`src/rtl/crc_16_pkg.sv`:
```
// Shared types, defaults and the serial step function for the CRC-16/ANSI generator/checker pair.
package crc_16_pkg;

  typedef logic [15:0] crc_16_hash;

  localparam crc_16_hash CRC_16_POLY = 16'h8005;
  localparam crc_16_hash CRC_16_INIT = 16'h0000;

  typedef enum logic [1:0] {IDLE, DATA, CHECK} crc_16_state_e;

  function automatic crc_16_hash crc_16_step(input logic b, input crc_16_hash h,
                                             input crc_16_hash poly);
    crc_16_hash sh;
    sh = {h[14:0], 1'b0};
    return (b ^ h[15]) ? (sh ^ poly) : sh;
  endfunction

endpackage

```
`src/rtl/crc_16_lfsr.sv`:
```
// Serial CRC-16 LFSR: load seeds from init_i while absorbing bit_i, en_i steps the running value.
module crc_16_lfsr
  import crc_16_pkg::*;
#(
  parameter crc_16_hash POLY = CRC_16_POLY
) (
  input  logic       clk_i,
  input  logic       rst_i,
  input  crc_16_hash init_i,
  input  logic       load_i,
  input  logic       en_i,
  input  logic       bit_i,
  output crc_16_hash crc_o
);

  crc_16_hash crc_q, crc_d;

  always_comb begin
    crc_d = crc_q;
    if (load_i)    crc_d = crc_16_step(bit_i, init_i, POLY);
    else if (en_i) crc_d = crc_16_step(bit_i, crc_q, POLY);
  end

  always_ff @(posedge clk_i) begin
    if (rst_i) crc_q <= init_i;
    else       crc_q <= crc_d;
  end

  assign crc_o = crc_q;

endmodule

```
`config.mk`:
```
export PLATFORM = ihp-sg13g2
export DESIGN_NAME = crc_16_lfsr
export DESIGN_NICKNAME = d
export VERILOG_FILES = /design/src/rtl/crc_16_pkg.sv /design/src/rtl/crc_16_lfsr.sv
export SDC_FILE = /design/constraint.sdc
export NUM_CORES = 1
export LEC_CHECK = 0
export BUFFER_PORTS_ARGS = -buffer_cell sg13g2_buf_2
export CAP_MARGIN = 20
export CORE_AREA = 24 24 87 90
export CTS_CLUSTER_DIAMETER = 80
export DETAILED_ROUTE_END_ITERATION = 10
export DIE_AREA = 0 0 111 114
export HOLD_SLACK_MARGIN = 0.12
export PLACE_DENSITY = 0.73
export SETUP_SLACK_MARGIN = 0.2
export SLEW_MARGIN = 10
export SYNTH_ARGS = -nofsm -noshare
export SYNTH_HDL_FRONTEND = slang
export SYNTH_SLANG_ARGS = --single-unit
```
`constraint.sdc`:
```
create_clock -name clk_i -period 1.35 [get_ports clk_i]
set_input_delay 0.0675 -clock clk_i [delete_from_list [all_inputs] [get_ports clk_i]]
set_output_delay 0.0675 -clock clk_i [all_outputs]
set_load 0.005 [all_outputs]
```
After elaboration in Yosys (flattened, before gate mapping). Index checks and enable logic that the tools add are counted.

Register bits: 16. Input bits: 21. Word-level logic and storage cells: 11.

Muxes and demuxes: 5. Bitwise operators: 4. Reductions and logical operators: 1.

Operators by type and width (count): two-way mux 16 bit (5); inverter 3 bit (2); nonzero test 3 bit (1); XOR 1 bit (2).

Longest topological paths before layout. Gate-level depths: netlist of the first run.

Depth in word-level cells: 5. Gate-level depth with buffers: 6. Depth with buffers taken out: 4.

Worst setup path after synthesis of the first run. Ideal clock, no wire load.

Kind: input -> register. Start: input rst_i. End: register crc_q[10] (netlist: crc_o[10]). Arrival time: 0.669 ns. Data required time: 1.228 ns. Setup slack: 0.559 ns. Cell stages on the path: 5. Cells stage by stage: buf_4 > or2_1 > nor2_2 > buf_8 > mux2_1.

Longest elaborated chain between the ends: 1. Elaborated cells between the ends (all ways): 2.

RTL lines: start, declared (RTL line crc_16_lfsr.sv:8) `input logic rst_i,`; nonzero test 3 bit (no source line) / two-way mux 16 bit (equally long branches); end signal, assigned (RTL line crc_16_lfsr.sv:25) `if (rst_i) crc_q <= init_i;`; end signal, assigned (RTL line crc_16_lfsr.sv:26) `else crc_q <= crc_d;`; end, declared (RTL line crc_16_lfsr.sv:16) `crc_16_hash crc_q, crc_d;`.

Parallel ways exist; a longest one is shown, timed or not. A chain may end at the register's enable or synchronous reset.

Final worst setup path of the first run.
Start: input rst_i. End: register crc_q[12] (netlist: crc_o[12]).

The elaborated chain is that of the path after synthesis.

==> results of run 1 <==
## worst max-delay path, cell delays in order
cell	delay, ns
buf_2	0.09
or2_1	0.14
nor2_2	0.17
buf_2	0.17
a22oi_1	0.07
o21ai_1	0.05
dlygate4sd3_1	0.38
## cell usage after synthesis (2+ instances only)
| library cell | n | area, um2 |
|---|---|---|
| inv_1 | 5 | 27.2 |
| a21oi_1 | 15 | 136 |
| dfrbpq_1 | 16 | 784 |
| a221oi_1 | 3 | 43.5 |
| nor2_1 | 4 | 29.0 |
| o21ai_1 | 14 | 127 |
| mux2_1 | 9 | 163 |
| a22oi_1 | 5 | 54.2 |
| nand2b_1 | 2 | 18.1 |
| nor2b_1 | 10 | 90.7 |
| buf_2 | 2 | 18.1 |
| xor2_1 | 2 | 29.0 |
| buf_1 | 4 | 29.0 |
| xnor2_1 | 5 | 72.6 |
| nand2_1 | 11 | 79.8 |
## power by group
part	switching [mW]	total, mW	internal (mW)
Combinational	0.0915	0.209	0.118
Clock	0.100	0.173	0.0731
Sequential	0.0242	0.717	0.693
## metal layers
metal   up-vias  part of all wire (%)  global-route usage, %
Metal1      520                     -                      -
Metal2      401                    48                   9.99
Metal3       15                    50                   8.24
Metal4        0                   1.5                      0
Metal5        -                     0                      0
## through the flow
step | hold WS (ns) | power [mW]
after floorplan | 0.192 | 0.834
after global placement | 0.278 | 0.918
after detailed placement | 0.275 | 0.922
after CTS | 0.144 | 1.11
after global routing | 0.136 | 1.16
final | 0.152 | 1.10
## kinds of logic after synthesis
| family | share of synthesized area [%] |
|---|---|
| XOR/XNOR | 5.68 |
| AO/OA/AOI/OAI | 20.9 |
| buffers and inverters | 6.29 |
| other | 0.406 |
| AND/OR/NAND/NOR | 13.8 |
| multiplexers | 9.13 |
| flip-flops | 43.8 |
## path summary, 6_finish.rpt
kind | startpoint | endpoint | slack, ns | cells after the start
worst max register to register | crc_o[11]$_DFFE_PP_ | crc_o[12]$_DFFE_PP_ | 0.49 | 3
worst min-delay path | init_i[2] | crc_o[2]$_DFFE_PP_ | 0.15 | 4
worst max-delay path | rst_i | crc_o[12]$_DFFE_PP_ | 0.28 | 7
worst min register to register | crc_o[2]$_DFFE_PP_ | crc_o[2]$_DFFE_PP_ | 0.30 | 2
## cell type report
type	count	area, um2	area share (%)
clock buffers	5	45.4	1.91
inverters	5	27.2	1.15
multi-input cells	84	885	37.3
flip-flops and latches	16	784	33.0
tie cells	16	116	4.89
repair buffers	53	515	21.7
## repair_timing
item / CTS / global route
resized for setup: 0 / 1
hold buffers: 7 / 0
hold endpoints to repair: 6 / 0
setup endpoints to repair: 0 / 1
==> flow_summary.yaml, run 1 <==
final_layout:
  n_antenna_cell: 0
  final_nets: 202
  syn2layout_area_growth_pct: 32.7
  largest_register_ffs: 16
  drive_gt1_share_pct: 24.0
  nFillCells: 216
  final_area_um2: 2370
  fin_cells: 179
  mostFrequentLayoutCell: "buf_2"
  layout_common_cells: "42 x buf_2, 16 x dfrbpq_1, 16 x tiehi, 15 x a21oi_1, 14 x o21ai_1"
  final_util_pct: 62.4
place:
  portBuffers: 36
  dp_hpwl_um: 3140
  dp.cells: 167
  dpl_worst_slack_ns: 0.369
  placed_cell_area_um2: 2210
  gp_congestion: 0.532
yosys:
  synth_area_per_cell_um2: 15.7
  syn_area_um2: 1790
  synth-seq-cells: 16
  synthesis.instances: 114
  synthFlopType: "dfrbpq_1"
  yosys_warnings: 1
  seq_area_frac_synth_pct: 43.8
  ys_types: 22
drt:
  firstDrtPassIters: 4
  metal2_length_um: 1860
  dr_wl_metal4_um: 57
  drt-initial-drc-count: 75
  final_antenna_net_count: 0
  dr_wl_metal3_um: 1940
  drt-wirelength-per-cell_um: 21.6
  drc: 0
  vias: 936
  wl_um: 3860
  via_per_inst: 5.23
global_routing:
  grt_max_degree: 9
  antenna_found_initial: 0
  grt-ovfl-total: 0
  grt_pass1_vias: 988
  grtUsageTotal_pct: 4.51
  grt_pass1_wl_um: 6000
clock_network:
  cts_tree: "built"
  path_clk_slew_ns: 0.05
  cts_buffers: 5
  clockBufferDepth: 2
  cts_root_buf: "buf_2"
  clock_latency_ns: 0.19
  htree_num_levels: 2
  cts_sinks: 16
  postCtsSetupRepairBufs: 0
die:
  coreArea_um2: 3800
  nWellTaps: 0
  pin_count: 37
  fp.dieW_um: 111
  start_util_pct: 47.0
  die_h_um: 114
  num_rows: 16
  die_area_um2: 12700
critical_path:
  crit_fanout: 8
  crit_type: "in -> reg"
  crit_required_ns: 1.42
  critPathLaunchType: "primary input"
  cp.arrival_ns: 1.13
  worst_setup_path_end_kind: "flop"
sta:
  finalCritPeriodShare_pct: 79.0
  setup_viol: 0
  setup_tns_ns: 0
  tightest_slew_ns: 0.179
  maxSlewHeadroom_pct: 92.9
  finalHoldViolations: 0
  finalMaxSlewViolations: 0
  rsz0062_at_grt: "no"
  fin_crit_ns: 1.07
  fin_skew_ns: 0.00664
  fmax_ghz: 0.938
  fin_ws_ns: 0.284
  drv_fanout: 0
power_and_ir_drop:
  p_per_area_nw_per_um2: 463
  p_leak_nw: 101
  ir_drop_uv: 4330
hold_path:
  min_path_type: "in -> reg"
run_status:
  outcome: "finished clean"
flow_run:
  max-cap-violations: 0
Power figures use the tool's default switching activity.
==> run 2: changes to the inputs <==
==> constraint.sdc (replaced) <==
create_clock -name clk_i -period 1.1 [get_ports clk_i]
set_input_delay 0.055 -clock clk_i [delete_from_list [all_inputs] [get_ports clk_i]]
set_output_delay 0.055 -clock clk_i [all_outputs]
set_load 0.005 [all_outputs]
==> run 2 against run 1 <==
Effect of this change:
- die area is the same
- hold slack lost 0.017 ns
- highest routed layer unchanged
- non-clock buffer count grew 3
- critical endpoint is now crc_o[0]$_DFFE_PP_
- critical path type unchanged
==> flow_summary.yaml, run 2 (synthesized netlist as in run 1, its figures left out) <==
global_routing:
  grt_pass1_wl_um: 6300
  grtUsageTotal_pct: 4.72
  grt_pass1_vias: 998
  grt-ovfl-total: 0
  grt_max_degree: 9
  antenna_found_initial: 0
drt:
  wl_um: 4100
  via_per_inst: 5.33
  final_antenna_net_count: 0
  drt-initial-drc-count: 74
  firstDrtPassIters: 4
  drc: 0
  vias: 970
  drt-wirelength-per-cell_um: 22.5
clock_network:
  htree_num_levels: 2
  cts_sinks: 16
  cts_buffers: 5
  cts_tree: "built"
  clockBufferDepth: 2
  path_clk_slew_ns: 0.05
  clock_latency_ns: 0.19
  cts_root_buf: "buf_2"
critical_path:
  crit_type: "in -> reg"
  reg2reg_slack_ns: 0.31
  critPathLaunchType: "primary input"
  worst_setup_path_end_kind: "flop"
  cp.arrival_ns: 0.93
  crit_fanout: 3
  crit_required_ns: 1.16
final_layout:
  largest_register_ffs: 16
  n_antenna_cell: 0
  final_util_pct: 63.4
  layout_common_cells: "41 x buf_2, 16 x dfrbpq_1, 16 x tiehi, 15 x a21oi_1, 14 x o21ai_1"
  drive_gt1_share_pct: 23.6
  syn2layout_area_growth_pct: 34.7
  mostFrequentLayoutCell: "buf_2"
  nFillCells: 211
  final_nets: 205
place:
  gp_congestion: 0.534
  dp_hpwl_um: 3310
  portBuffers: 36
die:
  fp.dieW_um: 111
  die_h_um: 114
  num_rows: 16
  pin_count: 37
  start_util_pct: 47.0
  die_area_um2: 12700
  nWellTaps: 0
  coreArea_um2: 3800
sta:
  setup_tns_ns: 0
  fin_skew_ns: 0.00301
  finalMaxSlewViolations: 0
  finalHoldViolations: 0
  setup_viol: 0
  tightest_slew_ns: 0.223
  drv_fanout: 0
  fmax_ghz: 1.15
  rsz0062_at_grt: "no"
  maxSlewHeadroom_pct: 91.1
  finalCritPeriodShare_pct: 79.2
  fin_crit_ns: 0.871
flow_run:
  max-cap-violations: 0
power_and_ir_drop:
  p_leak_nw: 99.1
  p_per_area_nw_per_um2: 563
  ir_drop_uv: 3960
run_status:
  outcome: "finished clean"
hold_path:
  min_path_type: "in -> reg"
[run 2: cell type report]
cell class / count / area, um2 / share of cell area (%)
tie: 16 / 116 / 4.82
multi-input combinational: 84 / 885 / 36.7
inverter: 5 / 27.2 / 1.13
sequential: 16 / 784 / 32.5
clock buffer: 5 / 45.4 / 1.88
timing repair buffer: 56 / 552 / 22.9
[run 2: repair_timing]
| item | 4_1_cts | 5_1_grt |
|---|---|---|
| endpoints found under the hold margin | 6 | 0 |
| setup endpoints to repair | 0 | 1 |
| hold buffers | 7 | 0 |
| gates resized for setup | 0 | 0 |
| setup buffers | 0 | 2 |
[run 2: metrics by stage]
| stage | power [mW] | setup WS (ns) | cells | hold WS (ns) | cell area [um2] |
|---|---|---|---|---|---|
| 5_1_grt | 1.43 | 0.203 | 182 | 0.132 | 2410 |
| 3_3_place_gp | 1.13 | 0.180 | 167 | 0.260 | 2230 |
| 2_1_floorplan | 1.02 | 0.321 | 129 | 0.180 | 1900 |
| 4_1_cts | 1.37 | 0.229 | 180 | 0.133 | 2400 |
| 3_5_place_dp | 1.14 | 0.147 | 168 | 0.269 | 2240 |
| 6_report | 1.36 | 0.229 | 182 | 0.135 | 2410 |
[run 2: metal layers]
metal / part of all wire [%] / global-route usage, % / wire length [um]
Metal2: 51 / 11.6 / 2100
Metal3: 46 / 7.79 / 1900
Metal4: 2.2 / 0 / 92
Metal5: 0 / 0 / 0
[run 2: worst max-delay path, stage by stage]
cell and delay (ns):
dlygate4sd3_1 0.36, buf_2 0.09, xnor2_1 0.11, a221oi_1 0.17
a21oi_1 0.08, a21oi_1 0.08
[run 2: worst paths after layout]
| kind | startpoint | cells after the start | end |
|---|---|---|---|
| worst min-delay path | load_i | 3 | crc_o[15]$_DFFE_PP_ |
| worst min register to register | crc_o[2]$_DFFE_PP_ | 2 | crc_o[2]$_DFFE_PP_ |
| worst max register to register | crc_o[15]$_DFFE_PP_ | 4 | crc_o[0]$_DFFE_PP_ |
| worst max-delay path | init_i[15] | 6 | crc_o[0]$_DFFE_PP_ |
[run 2: power breakdown]
part | total [mW] | internal [mW] | switching [mW]
logic | 0.262 | 0.147 | 0.115
registers | 0.879 | 0.850 | 0.0295
clock network | 0.215 | 0.0897 | 0.126
==> run 3: changes to the inputs <==
--- a/config.mk
+++ b/config.mk
@@ -7,12 +7,12 @@
 export LEC_CHECK = 0
 export BUFFER_PORTS_ARGS = -buffer_cell sg13g2_buf_2
 export CAP_MARGIN = 20
-export CORE_AREA = 24 24 87 90
+export CORE_MARGIN = 24
+export CORE_UTILIZATION = 46
 export CTS_CLUSTER_DIAMETER = 80
 export DETAILED_ROUTE_END_ITERATION = 10
-export DIE_AREA = 0 0 111 114
 export HOLD_SLACK_MARGIN = 0.12
-export PLACE_DENSITY = 0.73
+export PLACE_DENSITY = 0.77
 export SETUP_SLACK_MARGIN = 0.2
 export SLEW_MARGIN = 10
 export SYNTH_ARGS = -nofsm -noshare
==> constraint.sdc (replaced) <==
create_clock -name clk_i -period 0.8 [get_ports clk_i]
set_input_delay 0.04 -clock clk_i [delete_from_list [all_inputs] [get_ports clk_i]]
set_output_delay 0.04 -clock clk_i [all_outputs]
set_load 0.005 [all_outputs]
==> run 3 against run 2 <==
Effect of this change:
- worst setup slack lost 0.18 ns
- die area shrank 3.8%
- routed wire length grew 18%
- sequential power grew 40%
- total power grew 59%
- sequential share of layout area shrank 4.2 points
- core utilization grew 18 points
- final cell count grew 12%
- clock-buffer cell count grew 3
- final area grew 18%
- clock skew grew 0.0019 ns
- hold slack lost 0.067 ns
- critical endpoint unchanged
- largest cell class unchanged
==> flow_summary.yaml, run 3 (synthesized netlist as in run 1, its figures left out) <==
drt:
  firstDrtPassIters: 4
  wl_um: 4830
  vias: 1120
  routed.top_layer: "Metal4"
  dr_wl_metal4_um: 189
  metal2_length_um: 2760
  via_per_inst: 5.52
  drt-wirelength-per-cell_um: 23.8
  drt-initial-drc-count: 88
  dr_wl_metal3_um: 1880
  final_antenna_net_count: 0
  drc: 0
final_layout:
  syn2layout_area_growth_pct: 59.0
  mostFrequentLayoutCell: "buf_2"
  final_nets: 223
  final_area_um2: 2840
  layout_common_cells: "44 x buf_2, 16 x buf_1, 16 x tiehi, 14 x o21ai_1, 14 x buf_8"
  n_antenna_cell: 0
  fin_cells: 203
  drive_gt1_share_pct: 40.9
  largest_register_ffs: 16
power_and_ir_drop:
  p_leak_nw: 68.9
  finalPower_mw: 2.16
  ir_drop_uv: 5240
  p_per_area_nw_per_um2: 758
sta:
  fin_ws_ns: 0.0451
  maxSlewHeadroom_pct: 93.9
  tightest_slew_ns: 0.153
  finalMaxSlewViolations: 0
  drv_fanout: 0
  finalHoldViolations: 0
  rsz0062_at_grt: "yes"
  setup_tns_ns: 0
  fmax_ghz: 1.32
  fin_skew_ns: 0.00488
  finalCritPeriodShare_pct: 94.4
  setup_viol: 0
  fin_crit_ns: 0.755
clock_network:
  cts_root_buf: "buf_2"
  cts_buffers: 5
  htree_num_levels: 2
  path_clk_slew_ns: 0.06
  ctsHoldBuffers: 6
  clockBufferDepth: 2
  cts_sinks: 16
  cts_tree: "built"
  clock_latency_ns: 0.20
critical_path:
  crit_buf_inv: 0
  slowest_stage: "dfrbpq_2"
  r2r_start: "crc_o[15]$_DFFE_PP_"
  crit_required_ns: 0.87
  crit_family: "compound AO/OA/AOI/OAI gates"
  slowest_delay_ns: 0.19
  crit_fanout: 2
  cp.arrival_ns: 0.83
  worst_r2r_path_depth: 4
  crit_type: "reg -> reg"
  timing.rr.end: "crc_o[0]$_DFFE_PP_"
  reg2reg_slack_ns: 0.05
  crit_path_frequent_cell: "a21oi_1"
  worst_setup_path_end_kind: "flop"
  critPathLaunchType: "flop"
  path_cells: "xnor2_1 > a221oi_1 > a21oi_1 > a21oi_1"
die:
  pin_count: 37
  fp.dieW_um: 110
  nWellTaps: 0
  coreArea_um2: 3510
  die_area_um2: 12200
  die_h_um: 110
  num_rows: 15
  start_util_pct: 51.0
flow_run:
  max-cap-violations: 0
global_routing:
  grt_pass1_wl_um: 6920
  grt_max_degree: 9
  grt-ovfl-total: 0
  antenna_found_initial: 0
  grt_pass1_vias: 1058
  grtUsageTotal_pct: 5.27
place:
  placed_cell_area_um2: 2330
  dp_hpwl_um: 3310
  dp.cells: 171
  dpl_worst_slack_ns: 0.0428
  portBuffers: 36
  gp_congestion: 0.522
hold_path:
  min_to: "crc_o[13]$_DFFE_PP_"
  min_path_type: "in -> reg"
  min-delay-start: "init_i[13]"
  holdPathStages: 3
run_status:
  outcome: "finished clean"
-- run 3: power breakdown --
part           switching, mW  internal (mW)
Clock                  0.212          0.166
Combinational          0.211          0.338
Sequential            0.0426           1.19
Total                  0.466           1.69
-- run 3: metal layers --
metal	up-vias	track usage, %
Metal2	518	14.5
Metal3	35	7.45
Metal5	-	0
Metal1	567	-
Metal4	0	0
-- run 3: through the flow --
step | hold WS [ns] | util [%]
finish | 0.0688 | 81.0
global route | 0.0609 | 81.0
CTS | 0.0534 | 74.0
detailed placement | 0.252 | 66.3
global placement | 0.244 | 66.3
floorplan | 0.165 | -
-- run 3: what timing repair did --
action,CTS,global route
setup buffers,11,7
pin swaps,6,5
endpoints found under the setup margin,14,26
hold endpoints to repair,7,3
gates resized for setup,11,30
-- run 3: area by class of cell --
cell class,count,area [um2]
Timing Repair Buffer,74,905
Sequential cell,16,806
Clock buffer,8,67.1
Multi-Input combinational cell,84,922
Fill cell,141,666
Inverter,5,29.0
Tie cell,16,116
-- run 3: worst register-to-register path, stage by stage, from the launching register on --
cell	delay [ns]
dfrbpq_2	0.19
xnor2_1	0.13
a221oi_1	0.17
a21oi_1	0.07
a21oi_1	0.07
-- run 3: worst max-delay path by stage --
stage | startpoint | end | depth (start not counted)
after floorplan | rst_i | crc_o[10]$_DFFE_PP_ | 5
after CTS | crc_o[15]$_DFFE_PP_ | crc_o[0]$_DFFE_PP_ | 4
after global placement | rst_i | crc_o[5]$_DFFE_PP_ | 6
final | crc_o[15]$_DFFE_PP_ | crc_o[0]$_DFFE_PP_ | 4
after global routing | crc_o[15]$_DFFE_PP_ | crc_o[0]$_DFFE_PP_ | 4
after detailed placement | crc_o[15]$_DFFE_PP_ | crc_o[2]$_DFFE_PP_ | 4
